File: config.mk
export PLATFORM = ihp-sg13g2
export DESIGN_NAME = topk_frame_sort
export DESIGN_NICKNAME = d
export VERILOG_FILES = /design/src/rtl/topk_frame_sort.sv
export SDC_FILE = /design/constraint.sdc
export NUM_CORES = 1
export LEC_CHECK = 0
export ABC_AREA = 1
export BUFFER_PORTS_ARGS = -buffer_cell sg13g2_buf_4
export CORE_MARGIN = 24
export CORE_UTILIZATION = 65
export DETAILED_ROUTE_END_ITERATION = 6
export GPL_TIMING_DRIVEN = 0
export PLACE_DENSITY = 0.92
export SETUP_SLACK_MARGIN = 0.3
export SLEW_MARGIN = 10
export SYNTH_ARGS = -nofsm -noshare
export SYNTH_HDL_FRONTEND = slang
export SYNTH_SLANG_ARGS = --single-unit
File: constraint.sdc
create_clock -name clk -period 12.08 [get_ports clk]
set_input_delay 2.416 -clock clk [delete_from_list [all_inputs] [get_ports clk]]
set_output_delay 2.416 -clock clk [all_outputs]
set_load 0.05 [all_outputs]
File: src/rtl/topk_frame_sort.sv
// topk_frame_sort: keeps the K largest samples of a frame in a sorted list, then dumps the list.
// Define TOPK_MIN_MODE_EN to keep the K smallest samples instead, dumped smallest first.
`default_nettype none

module topk_frame_sort #(
  parameter int W  = 12,
  parameter int K  = 16,
  parameter int CW = $clog2(K)
) (
  input  logic              clk,
  input  logic              rst_n,
  input  logic              DataEn,
  input  logic [W-1:0]      DataIn,
  input  logic              FrameStart,
  input  logic              FrameEnd,
  output logic              DataRdy,
  output logic              OutVld,
  input  logic              OutRdy,
  output logic [W-1:0]      OutData,
  output logic              OutLast,
  output logic              SumVld,
  output logic [W+CW:0]     DataSumOut,
  output logic [CW:0]       CntOut
);

  localparam int SW = W + CW + 1;

  typedef enum logic [0:0] {ACC = 1'b0, DUMP = 1'b1} state_t;

  state_t          state_q;
  logic [W-1:0]    list_q [K];
  logic [W-1:0]    list_d [K];
  logic [W-1:0]    base   [K];
  logic [CW:0]     cnt_q, cnt_d, base_cnt;
  logic [SW-1:0]   sum_q, sum_d, base_sum;
  logic [CW-1:0]   idx_q;
  logic [CW-1:0]   idx_nxt;
  logic            DataRdy_q, OutVld_q, OutLast_q, SumVld_q;
  logic [W-1:0]    OutData_q;
  logic [SW-1:0]   DataSumOut_q;
  logic [CW:0]     CntOut_q;
  logic            full;
  logic [W-1:0]    last;
  int              p;

  // True when an already-stored value stays ahead of a newly arriving one.
  function automatic logic ranks_ahead(input logic [W-1:0] stored, input logic [W-1:0] incoming);
`ifdef TOPK_MIN_MODE_EN
    return stored <= incoming;
`else
    return stored >= incoming;
`endif
  endfunction

  always_comb begin
    base     = list_q;
    base_cnt = cnt_q;
    base_sum = sum_q;
    if (FrameStart) begin
      base_cnt = '0;
      base_sum = '0;
    end
    p = 0;
    for (int i = 0; i < K; i++) begin
      if (i < int'(base_cnt) && ranks_ahead(base[i], DataIn)) p = p + 1;
    end
    full   = (int'(base_cnt) == K);
    last   = base[K-1];
    list_d = base;
    cnt_d  = base_cnt;
    sum_d  = base_sum;
    // A full list only admits a sample that strictly beats its tail entry.
    if (DataEn && (!full || !ranks_ahead(last, DataIn))) begin
      for (int i = 1; i < K; i++) begin
        if (i > p) list_d[i] = base[i-1];
      end
      for (int i = 0; i < K; i++) begin
        if (i == p) list_d[i] = DataIn;
      end
      if (full) begin
        sum_d = base_sum + SW'(DataIn) - SW'(last);
      end else begin
        cnt_d = base_cnt + 1'b1;
        sum_d = base_sum + SW'(DataIn);
      end
    end
  end

  assign idx_nxt = idx_q + 1'b1;

  always_ff @(posedge clk or negedge rst_n) begin
    if (!rst_n) begin
      state_q      <= ACC;
      for (int i = 0; i < K; i++) list_q[i] <= '0;
      cnt_q        <= '0;
      sum_q        <= '0;
      idx_q        <= '0;
      DataRdy_q    <= 1'b1;
      OutVld_q     <= 1'b0;
      OutLast_q    <= 1'b0;
      OutData_q    <= '0;
      SumVld_q     <= 1'b0;
      DataSumOut_q <= '0;
      CntOut_q     <= '0;
    end else begin
      SumVld_q <= 1'b0;
      case (state_q)
        ACC: begin
          list_q <= list_d;
          cnt_q  <= cnt_d;
          sum_q  <= sum_d;
          if (FrameEnd) begin
            SumVld_q     <= 1'b1;
            DataSumOut_q <= sum_d;
            CntOut_q     <= cnt_d;
            if (cnt_d != '0) begin
              state_q   <= DUMP;
              DataRdy_q <= 1'b0;
              OutVld_q  <= 1'b1;
              OutData_q <= list_d[0];
              OutLast_q <= (cnt_d == (CW+1)'(1));
              idx_q     <= '0;
            end
          end
        end
        DUMP: begin
          if (OutVld_q && OutRdy) begin
            if (OutLast_q) begin
              state_q   <= ACC;
              DataRdy_q <= 1'b1;
              OutVld_q  <= 1'b0;
              OutLast_q <= 1'b0;
              OutData_q <= '0;
              cnt_q     <= '0;
              sum_q     <= '0;
              idx_q     <= '0;
            end else begin
              idx_q     <= idx_nxt;
              OutData_q <= list_q[idx_nxt];
              OutLast_q <= ({1'b0, idx_nxt} == cnt_q - 1'b1);
            end
          end
        end
        default: state_q <= ACC;
      endcase
    end
  end

  assign DataRdy    = DataRdy_q;
  assign OutVld     = OutVld_q;
  assign OutData    = OutData_q;
  assign OutLast    = OutLast_q;
  assign SumVld     = SumVld_q;
  assign DataSumOut = DataSumOut_q;
  assign CntOut     = CntOut_q;

endmodule

`default_nettype wire

==> summary.md, run 1 <==
| Metric | Value |
|---|---|
| Worst rel slew slack | 0.794 |
| Max-fanout violation count | 0 |
| Multi-input gate area | 0.0186 mm^2 |
| Total power | 4.87 mW |
| Gr ovfl total | 0 |
| Die Span Y | 284 um |
| Crit. End Element | register |
| Post-layout minimum cycle time | 7540 ps |
| Largest net degree at the start of global routing | 11 |
| Final wirelength | 120,000 um |
| Die W | 284 um |
| Metal2 Use GR | 0.397 |
| Total CTS buffers | 42 |
| Yosys synthesis warning count | 1 |
| Final Hold Viols | 0 |
| Worst-path clk slew | 30 ps |
| Fmax achieved | 0.133 GHz |
| Tap Count | 0 |
| Peak VDD IR | between 7000 and 8000 uV |
| CP Launch Point | DataIn[3] |
| Yosys cell types | 35 |
| Violated checks | design-rule violations |
| CP max-delay cell | buf_1 |
| CTS tree | done |
| Hold-fix buffers, CTS | 0 |
| PwrDens | roughly 120 mW/mm^2 |
| Startpoint Class | input pin |
| WP data required | 12,290 ps |
| Number of I/O port buffers | 44 |
| Core area | roughly 0.054 mm^2 |
| Vias in the first global route | 21,385 |
| WL/cell | 37.1 um |
| Fin nets | 3,234 |
| DR pass1 iterations | 7 |
| Critical-path maximum fanout | 8 |
| Clk Latency, worst-skew pair | 350 ps |
| Initial Utilization | 0.666 |
| Metal4 Use GR | 0.0848 |
| Resize count post-CTS | 0 |
| Top FF cell, synth | dfrbpq_1 |
| Setup Buffers After CTS | 0 |
| Post-Syn Nets | about 2,900 |
| HPWL Detailed | about 93,000 um |
| Initial antenna violation count | 0 |
| TNS Setup | 0 ps |
| Avg Cell Area, Syn | 12.4 um^2 |
| Max Cap Violations | 0 |
| Final setup viols | 0 |
| RSZ-0062 raised after global routing | false |
| Diode count | 0 |
| Io pins | between 50 and 60 |
| Htree depth | 3 |
| Routed Antenna Nets | 0 |
| Root buf cell | buf_8 |
| FILL cells | around 2,400 |
| GR peak layer | Metal2 |
| Share of layout cells above drive strength 1 | 0.124 |
| CP max stage delay | ~400 ps |
| Leak | 1170 nW |
| Max Slew Vio Count | 0 |
| Hold path startpoint | DataSumOut[8] |
| Maximum root-to-sink buffer count | 3 |
| GPL Wtd Cong | 0.614 |
| First-pass GRT wire length | 170,000 um |
| Top cell type's share of synthesized area | 0.349 |
| Post-synth top area cell | dfrbpq_1 |
| Post-Synthesis Cells | 2,903 |
| Drt drc | 5 |
| Die area | 0.0805 mm^2 |
| Most Frequent Cell on Critical Path | buf_1 |
| 1st-iter DRT viols | 3,255 |
| Via count | about 24,000 |
| WP data arrival | 7750 ps |
| Commonest non-fill, non-tap cell in the layout | nand2_1 |
| Metal3 GRT Util | 0.278 |
| Synth area leaders | dfrbpq_1 (35%), nand2_1 (13%), nand3_1 (8.4%) |
| Sequential fraction of the synthesis area | 0.349 |
| Clk sinks | about 260 |
| Slew @ Worst Pin | 516 ps |
| Reg2reg start | base[169] |
| Yosys reg bits | 257 |
| Via/cell ratio | approximately 7.5 |
| Fin Clk Skew | 32.1 ps |
| Gr usage total | 0.188 |
| Critical path class | input pin to register |
| Synthesized cell area | between 0.03 and 0.04 mm^2 |
| Register Area | 0.0126 mm^2 |
| Hold/Removal Path Class | register to register |
| Status | finished with violations |
| FP Rows | 61 |
| Layout area overhead | 12.0% |
| Final Cycle Share | 0.624 |
| Commonest non-fill, non-tap cells in the layout | nand2_1 (625), buf_1 (389), nand3_1 (333) |
[stage by stage]
stage | setup WS, ps | instance area, um^2 | utilization | hold WS [ps] | instances
floorplan | 6380 | 36100 | - | 266 | 2903
global placement | 5750 | 36700 | 0.677 | 278 | 2947
detailed placement | 4570 | 38400 | 0.707 | 285 | 3171
CTS | 4850 | 40400 | 0.746 | 293 | 3222
global route | 4320 | 40400 | 0.746 | 305 | 3223
finish | 4540 | 40400 | 0.746 | 289 | 3223
[worst max-delay path, delay by kind of cell]
kind,cells,cell delay [ps]
AO/OA/AOI/OAI,4,520
XOR/XNOR,4,790
buffers and inverters,17,2230
AND/OR/NAND/NOR,18,1740
[synth_stat cells (10+ instances only)]
library cell,count
nand3_1,333
and3_1,12
nor4_1,10
inv_2,16
xor2_1,16
nand2_1,625
buf_2,50
dfrbpq_1,257
buf_1,164
buf_8,29
inv_1,231
buf_4,46
nor2_1,200
nand2_2,119
nand4_1,18
a21oi_1,185
a22oi_1,179
xnor2_1,36
nand2b_1,38
nor2_2,20
nor2b_1,27
o21ai_1,226
[flip-flops by register name, summed over array words and instances (netlist names)]
name and flops:
cnt_q 5, OutVld 1, SumVld 1, DataSumOut 17, last 12, sum_q 17
base 180, DataRdy 1, state_q 1, CntOut 5, OutLast 1, idx_q 4
OutData 12
[where the power goes]
group | switching [mW] | internal [mW]
clock | 0.283 | 0.545
sequential | 0.183 | 1.68
combinational | 1.43 | 0.750
total | 1.89 | 2.97
[metal layers]
| layer | vias up | wire length [um] | share of wire |
|---|---|---|---|
| Metal3 | 2777 | 47100 | 0.39 |
| Metal4 | 544 | 25900 | 0.22 |
| Metal5 | - | 4940 | 0.041 |
| Metal1 | 10376 | - | - |
| Metal2 | 10461 | 41700 | 0.35 |
[layout make-up]
class                           instances  share of cell area
Timing Repair Buffer                  269              0.0562
Inverter                              262              0.0399
Buffer                                296              0.0819
Clock buffer                           50              0.0512
Clock inverter                          1            0.000135
Sequential cell                       257               0.311
Multi-Input combinational cell       2088               0.459
[path summary, 6_finish.rpt]
kind                       slack, ps       endpoint  depth (start not counted)
setup reg to reg                7040       base[33]                         47
hold reg to reg                  290  DataSumOut[8]                          2
hold / removal                   290  DataSumOut[8]                          2
setup / recovery                4540       base[33]                         43
min in group asynchronous       2480        last[2]                          2
max in group asynchronous       8680      base[106]                          5
[cells by family (layout without fill, tap and decap cells)]
group           after synthesis  in the layout  share of synthesized area
xor+xnor                     52             52                     0.0209
compound gates              606            606                      0.163
flops                       257            257                      0.349
buf+inv                     558            878                      0.136
simple gates               1421           1421                      0.326
mux                           9              9                    0.00452
(Power assumes the default switching activity.)
==> run 2: changes to the inputs <==
--- a/config.mk
+++ b/config.mk
@@ -5,13 +5,13 @@
 export SDC_FILE = /design/constraint.sdc
 export NUM_CORES = 1
 export LEC_CHECK = 0
-export ABC_AREA = 1
+export ABC_AREA = 0
 export BUFFER_PORTS_ARGS = -buffer_cell sg13g2_buf_4
 export CORE_MARGIN = 24
-export CORE_UTILIZATION = 65
+export CORE_UTILIZATION = 58
 export DETAILED_ROUTE_END_ITERATION = 6
 export GPL_TIMING_DRIVEN = 0
-export PLACE_DENSITY = 0.92
+export PLACE_DENSITY = 0.87
 export SETUP_SLACK_MARGIN = 0.3
 export SLEW_MARGIN = 10
 export SYNTH_ARGS = -nofsm -noshare
==> constraint.sdc (replaced) <==
create_clock -name clk -period 6.8 [get_ports clk]
set_input_delay 1.36 -clock clk [delete_from_list [all_inputs] [get_ports clk]]
set_output_delay 1.36 -clock clk [all_outputs]
set_load 0.05 [all_outputs]
==> run 2 against run 1 <==
The flow now finishes without violations. Clock power grew 80%. Worst hold slack gained 6.1 ps. Clock skew shrank 25 ps. Largest cell class unchanged. Largest power group unchanged.
==> summary.md, run 2 <==
| Metric | Value |
|---|---|
| Post-Synthesis Cells | 2,659 (was 2,903) |
| Fin Hold WS | 295 ps (was 289 ps) |
| Total CTS buffers | 42 (unchanged) |
| WP data arrival | 6530 ps (was 7750 ps) |
| Area post-placement | 0.0432 mm^2 (was 0.0384 mm^2) |
| WL/cell | 41.0 um (was 37.1 um) |
| Final Cycle Share | 0.932 |
| Status | completed (was finished with violations) |
| Die area | 0.0987 mm^2 (was 0.0805 mm^2) |
| DR pass1 iterations | 5 (was 7) |
| Fin area | 0.0453 mm^2 (was 0.0404 mm^2) |
| TNS Setup | 0 ps (unchanged) |
| Vias in the first global route | 21,547 (was 21,385) |
| Final wirelength | 121,000 um (was 120,000 um) |
| Leak | 1890 nW (was 1170 nW) |
| Worst-path clk slew | 30 ps (about the same) |
| Crit. End Element | register (unchanged) |
| RSZ-0062 raised after global routing | false (unchanged) |
| CTS tree | done (unchanged) |
| CP max-delay cell | nand4_1 (was buf_1) |
| Post-Syn Nets | 2,677 (was 2,921) |
| Core area | 0.0694 mm^2 (was 0.0542 mm^2) |
| CP max stage delay | 540 ps (was 400 ps) |
| Hold path startpoint | CntOut[4] (was DataSumOut[8]) |
| Pre-CTS setup slack | 206 ps (was 4570 ps) |
| Max reg flops | 180 (unchanged) |
| Gr usage total | 0.157 (was 0.188) |
| Setup slack, reg-to-reg | 1710 ps (was 7040 ps) |
| Largest net degree at the start of global routing | 9 (was 11) |
| Final Hold Viols | 0 (unchanged) |
| Synth area leaders | dfrbpq_1 (31%), mux2_1 (15%), mux4_1 (5.4%) (was dfrbpq_1 (35%), nand2_1 (13%), nand3_1 (8.4%)) |
| Worst rel slew slack | 0.746 (was 0.794) |
| Slew @ Worst Pin | 636 ps (was 516 ps) |
| Commonest non-fill, non-tap cell in the layout | buf_1 (was nand2_1) |
| FP Rows | 69 (was 61) |
| Hold/Removal Path Class | register to register (unchanged) |
| Layout area overhead | 10.2% (was 12.0%) |
| Critical path destination | base[130] (was base[33]) |
| Sequential fraction of the synthesis area | 0.307 (was 0.349) |
| Avg Cell Area, Syn | 15.4 um^2 (was 12.4 um^2) |
| Synthesized cell area | 0.0411 mm^2 (was 0.0361 mm^2) |
| Final Util | 0.653 (was 0.746) |
| HPWL Detailed | 97,500 um (was 93,400 um) |
| Drt drc | 0 (was 5) |
| Hold path depth | 2 (unchanged) |
| CP Launch Point | DataIn[6] (was DataIn[3]) |
| Io pins | 56 (unchanged) |
| WP data required | 6990 ps (was 12,290 ps) |
| Share of layout cells above drive strength 1 | 0.127 (was 0.124) |
| Most frequent cell after synthesis | mux2_1 (was nand2_1) |
| Routed Antenna Nets | 0 (unchanged) |
| Die Span Y | 314 um (was 284 um) |
| Max Cap Violations | 0 (unchanged) |
| Fin Clk Skew | 7.03 ps (was 32.1 ps) |
| Diode count | 0 (unchanged) |
| Fin nets | 2,969 (was 3,234) |
| Peak VDD IR | 6480 uV (was 7480 uV) |
| Most Frequent Cell on Critical Path | buf_1 (unchanged) |
| Synth cell count leaders | mux2_1 (338), dfrbpq_1 (257), o21ai_1 (217), buf_1 (201), nand2_1 (181) (was nand2_1 (625), nand3_1 (333), dfrbpq_1 (257), inv_1 (231), o21ai_1 (226)) |
| Gr ovfl total | 0 (unchanged) |
| GPL Wtd Cong | 0.588 (was 0.614) |
| Post-layout minimum cycle time | 6340 ps |
| Placed instance count | 2,905 (was 3,171) |
| Total power | 8.89 mW (was 4.87 mW) |
| Top FF cell, synth | dfrbpq_1 (unchanged) |
| Tap Count | 0 (unchanged) |
| Startpoint Class | input pin (unchanged) |
| Max Slew Vio Count | 0 (unchanged) |
| PwrDens | 196 mW/mm^2 (was 120 mW/mm^2) |
| Final setup viols | 0 (unchanged) |
| Max-fanout violation count | 0 (unchanged) |
| Root buf cell | buf_8 (unchanged) |
| Clk Latency, worst-skew pair | 320 ps (was 350 ps) |
| Initial antenna violation count | 0 (unchanged) |
| Non-Filler Instances | 2,958 (was 3,223) |
| Via/cell ratio | 7.87 (was 7.50) |
| Yosys cell types | 42 (was 35) |
| Htree depth | 3 (unchanged) |
| Initial Utilization | 0.592 (was 0.666) |
| Number of I/O port buffers | 44 (unchanged) |
| Clk sinks | 257 (unchanged) |
| Die W | 314 um (was 284 um) |
| R2r endpoint | base[130] (was base[33]) |
| Maximum root-to-sink buffer count | 3 (unchanged) |
| Fmax achieved | 0.158 GHz |
| Critical path class | input pin to register (unchanged) |
| Post-synth top area cell | dfrbpq_1 (unchanged) |
| First-pass GRT wire length | 175,000 um (was 170,000 um) |
| Yosys reg bits | 257 (unchanged) |
| Top cell type's share of synthesized area | 0.307 (was 0.349) |
| Via count | 23,285 (was 24,158) |
| Critical-path maximum fanout | 8 (unchanged) |
| Commonest non-fill, non-tap cells in the layout | buf_1 (402), mux2_1 (338), dfrbpq_1 (257) (was nand2_1 (625), buf_1 (389), nand3_1 (333)) |
| Reg2reg start | cnt_q[4] (was base[169]) |
| 1st-iter DRT viols | 2,704 (was 3,255) |
| Final WS setup | 461 ps (was 4540 ps) |
| Worst reg-to-reg path cell count | 30 (was 47) |
| Yosys synthesis warning count | 1 (unchanged) |
## run 2: cell count changes in the layout (fill, tap and decap cells not counted), sizes merged, moves of 69 or more
| cell | previous run | this run |
|---|---|---|
| nand2 | 744 | 187 |
| mux2 | 9 | 339 |
| nand3 | 333 | 68 |
| inv | 263 | 126 |
| a22oi | 179 | 58 |
| buf | 615 | 719 |
| nand2b | 38 | 116 |
| nor2 | 220 | 151 |
## run 2: repair_timing
action / CTS / global route
setup buffers: 0 / 2
resized for setup: 0 / 3
setup endpoints to repair: 0 / 132
hold buffers: 0 / 0
## run 2: how the worst min path moves through the flow
| stage | to |
|---|---|
| floorplan | sum_q[11] |
| finish | CntOut[4] |
| detailed placement | DataSumOut[0] |
| global route | DataSumOut[3] |
| CTS | DataSumOut[10] |
| global placement | sum_q[11] |
## run 2: critical path: cells and delay by family
| family | cells | cell delay, ps |
|---|---|---|
| compound gates | 6 | 670 |
| mux | 1 | 190 |
| buf+inv | 17 | 2690 |
| simple gates | 9 | 1610 |
## run 2: area by class of cell
type                       instances  area [um^2]
clock buffer                      50         2070
buffer                           421         4990
sequential                       257        12600
multi-input combinational       1856        22800
clock inverter                     1         5.44
inverter                         125          735
fill                            3166        24100
timing repair buffer             248         2120
## run 2: logic make-up (layout without fill, tap and decap cells)
group | after synthesis | count (layout) | synth area share
multiplexers | 397 | 397 | 0.204
AND/OR/NAND/NOR | 856 | 856 | 0.191
AO/OA/AOI/OAI | 521 | 521 | 0.130
buffers and inverters | 546 | 845 | 0.139
XOR/XNOR | 82 | 82 | 0.0290
flip-flops | 257 | 257 | 0.307
## run 2: power breakdown
part / switching (mW) / internal [mW]
registers: 0.217 / 2.96
logic: 2.32 / 1.90
clock network: 0.521 / 0.970
## run 2: per-layer routing
layer	up-vias	wire, um	global-route usage
Metal1	10053	-	-
Metal2	10753	48400	0.351
Metal3	2270	50600	0.236
Metal4	209	19600	0.0473
Metal5	-	2920	0.00776
==> run 3: changes to the inputs <==
--- a/config.mk
+++ b/config.mk
@@ -8,10 +8,10 @@
 export ABC_AREA = 0
 export BUFFER_PORTS_ARGS = -buffer_cell sg13g2_buf_4
 export CORE_MARGIN = 24
-export CORE_UTILIZATION = 58
+export CORE_UTILIZATION = 65
 export DETAILED_ROUTE_END_ITERATION = 6
 export GPL_TIMING_DRIVEN = 0
-export PLACE_DENSITY = 0.87
+export PLACE_DENSITY = 0.92
 export SETUP_SLACK_MARGIN = 0.3
 export SLEW_MARGIN = 10
 export SYNTH_ARGS = -nofsm -noshare
==> constraint.sdc (replaced) <==
create_clock -name clk -period 5.9 [get_ports clk]
set_input_delay 1.18 -clock clk [delete_from_list [all_inputs] [get_ports clk]]
set_output_delay 1.18 -clock clk [all_outputs]
set_load 0.05 [all_outputs]
==> run 3 against run 2 <==
First-iteration DRC count is 42% higher. Worst hold slack worse by 6.1 ps. Routed wire length rose by 7.4%. Via count grew 6.3%. Clock skew rose by 7.5 ps. Largest power group unchanged. Non-clock buffer count up 29. Clock power is 15% higher. Die area shrank 9.2%. Sequential share of layout area shrank 0.29 points. Design area is 1.0% higher. Worst setup slack got worse by 74 ps. Utilization grew 8.9 points.
==> summary.md, run 3 (synthesis gave the netlist of run 2 again) <==
| Metric | Value |
|---|---|
| Commonest non-fill, non-tap cell in the layout | buf_1 (unchanged) |
| Sequential share of power | 0.350 (was 0.357) |
| DRT Metal2 WL | 47,900 um (was 48,400 um) |
| Net Switching | 3.74 mW (was 3.06 mW) |
| Max-fanout violation count | 0 (unchanged) |
| Critical path class | input pin to register (unchanged) |
| Root buf cell | buf_8 (unchanged) |
| CTS tree | done (unchanged) |
| Worst rel slew slack | 0.772 (was 0.746) |
| Non-Filler Instances | 2,987 (was 2,958) |
| Share of layout cells above drive strength 1 | 0.152 (was 0.127) |
| Leak | 1440 nW (was 1890 nW) |
| Core area | 0.0617 mm^2 (was 0.0694 mm^2) |
| Io pins | 56 (unchanged) |
| Hold-fix buffers, CTS | 0 (unchanged) |
| Via count | 24,746 (was 23,285) |
| Commonest non-fill, non-tap cells in the layout | buf_1 (361), mux2_1 (338), dfrbpq_1 (257) (was buf_1 (402), mux2_1 (338), dfrbpq_1 (257)) |
| Metal3 routed WL | 52,400 um (was 50,600 um) |
| Final WS setup | 387 ps (was 461 ps) |
| First-pass GRT wire length | 184,000 um (was 175,000 um) |
| Max Cap Violations | 0 (unchanged) |
| Startpoint Class | input pin (unchanged) |
| Worst-path clk slew | 30 ps (about the same) |
| Final setup viols | 0 (unchanged) |
| Via/cell ratio | 8.28 (was 7.87) |
| Layout area overhead | 11.4% (was 10.2%) |
| Peak VDD IR | 4490 uV (was 6480 uV) |
| 1st-iter DRT viols | 3,830 (was 2,704) |
| Placed instance count | 2,909 (was 2,905) |
| Drt drc | 0 (unchanged) |
| PwrDens | 229 mW/mm^2 (was 196 mW/mm^2) |
| Fmax achieved | 0.181 GHz |
| Hold/Removal Path Class | register to register (unchanged) |
| Gr ovfl total | 0 (unchanged) |
| Metal4 WL post-DR | 27,000 um (was 19,600 um) |
| WL/cell | 43.7 um (was 41.0 um) |
| Sw frac | 0.357 (was 0.344) |
| Htree depth | 3 (unchanged) |
| Power share of the combinational group | 0.487 (was 0.475) |
| Tap Count | 0 (unchanged) |
| Gr usage total | 0.182 (was 0.157) |
| Final wirelength | 130,000 um (was 121,000 um) |
| Diode count | 0 (unchanged) |
| GPL Wtd Cong | 0.603 (was 0.588) |
| Pre-CTS setup slack | -389 ps (was 206 ps) |
| FP Rows | 65 (was 69) |
| Status | completed (unchanged) |
| Total power | 10.5 mW (was 8.89 mW) |
| Max Slew Vio Count | 0 (unchanged) |
| DR pass1 iterations | 6 (was 5) |
| Die W | 299 um (was 314 um) |
| Largest net degree at the start of global routing | 9 (unchanged) |
| CP max-delay cell | buf_1 (was nand4_1) |
| Slew @ Worst Pin | 573 ps (was 636 ps) |
| Fin nets | 2,998 (was 2,969) |
| Vias in the first global route | 22,249 (was 21,547) |
| Max reg flops | 180 (unchanged) |
| CP max stage delay | 270 ps (was 540 ps) |
| WP data required | 6090 ps (was 6990 ps) |
| Total CTS buffers | 42 (unchanged) |
| Initial antenna violation count | 0 (unchanged) |
| Final Hold Viols | 0 (unchanged) |
| Clock share of power | 0.163 (was 0.168) |
| HPWL Detailed | 99,500 um (was 97,500 um) |
| Routed Antenna Nets | 0 (unchanged) |
| Initial Utilization | 0.666 (was 0.592) |
| Final Cycle Share | 0.934 |
| Final Util | 0.742 (was 0.653) |
| WP data arrival | 5700 ps (was 6530 ps) |
| Clk sinks | 257 (unchanged) |
| Pint | 6.75 mW (was 5.83 mW) |
| Fin Clk Skew | 14.5 ps (was 7.03 ps) |
| Number of I/O port buffers | 44 (unchanged) |
| Fin Hold WS | 289 ps (was 295 ps) |
| Critical-path maximum fanout | 8 (unchanged) |
| Crit. End Element | register (unchanged) |
| Clk Latency, worst-skew pair | 320 ps (about the same) |
| Die area | 0.0896 mm^2 (was 0.0987 mm^2) |
| Post-layout minimum cycle time | between 5000 and 6000 ps |
| Die Span Y | 299 um (was 314 um) |
| RSZ-0062 raised after global routing | false (unchanged) |
| Maximum root-to-sink buffer count | 3 (unchanged) |
==> run 3: what timing repair did <==
item,in CTS,in global routing
pin swaps,4,18
endpoints found under the setup margin,194,149
setup buffers,7,20
resized for setup,20,60
==> run 3: final timing paths <==
path | startpoint | end | slack, ps | cells past startpoint
setup / recovery | DataIn[1] | base[80] | 390 | 32
hold / removal | CntOut[1] | CntOut[1] | 290 | 2
setup reg to reg | cnt_q[0] | base[58] | 1100 | 32
hold reg to reg | CntOut[1] | CntOut[1] | 290 | 2
max in group asynchronous | rst_n | OutVld | 3640 | 6
min in group asynchronous | rst_n | base[46] | 1520 | 3
==> run 3: area by class of cell <==
| class | instances | area, um^2 |
|---|---|---|
| multi-input cells | 1856 | 22800 |
| fillers | 2268 | 15900 |
| flip-flops and latches | 257 | 12600 |
| plain buffers | 421 | 5000 |
| repair buffers | 277 | 2510 |
| clock buffers | 50 | 2070 |
| inverters | 125 | 735 |
| clock inverters | 1 | 5.44 |
==> run 3: layer usage <==
layer,GRT usage,share of wire
Metal3,0.273,0.40
Metal2,0.400,0.37
Metal5,0.00230,0.024
Metal4,0.0736,0.21
==> run 3: worst max-delay path, delay by kind of cell <==
kind	cells	cell delay (ps)
AO/OA/AOI/OAI	5	740
buffers and inverters	14	2060
AND/OR/NAND/NOR	9	1040
multiplexers	2	310
XOR/XNOR	2	370
==> run 3: metrics by stage <==
stage	area (um^2)	setup TNS (ps)
2_1_floorplan	41100	0
3_5_place_dp	43200	-39570
3_3_place_gp	41700	0
4_1_cts	45400	0
6_report	45800	0
5_1_grt	45800	0
==> run 3: power groups by stage <==
stage                     Sequential, mW  Clock, mW  Combinational (mW)
final                               3.67       1.71                5.11
after global routing                3.70       1.75                5.27
after CTS                           3.65       1.68                4.81
after detailed placement            3.66          0                4.68
after global placement              3.64          0                4.35
after floorplan                     3.71          0                3.28
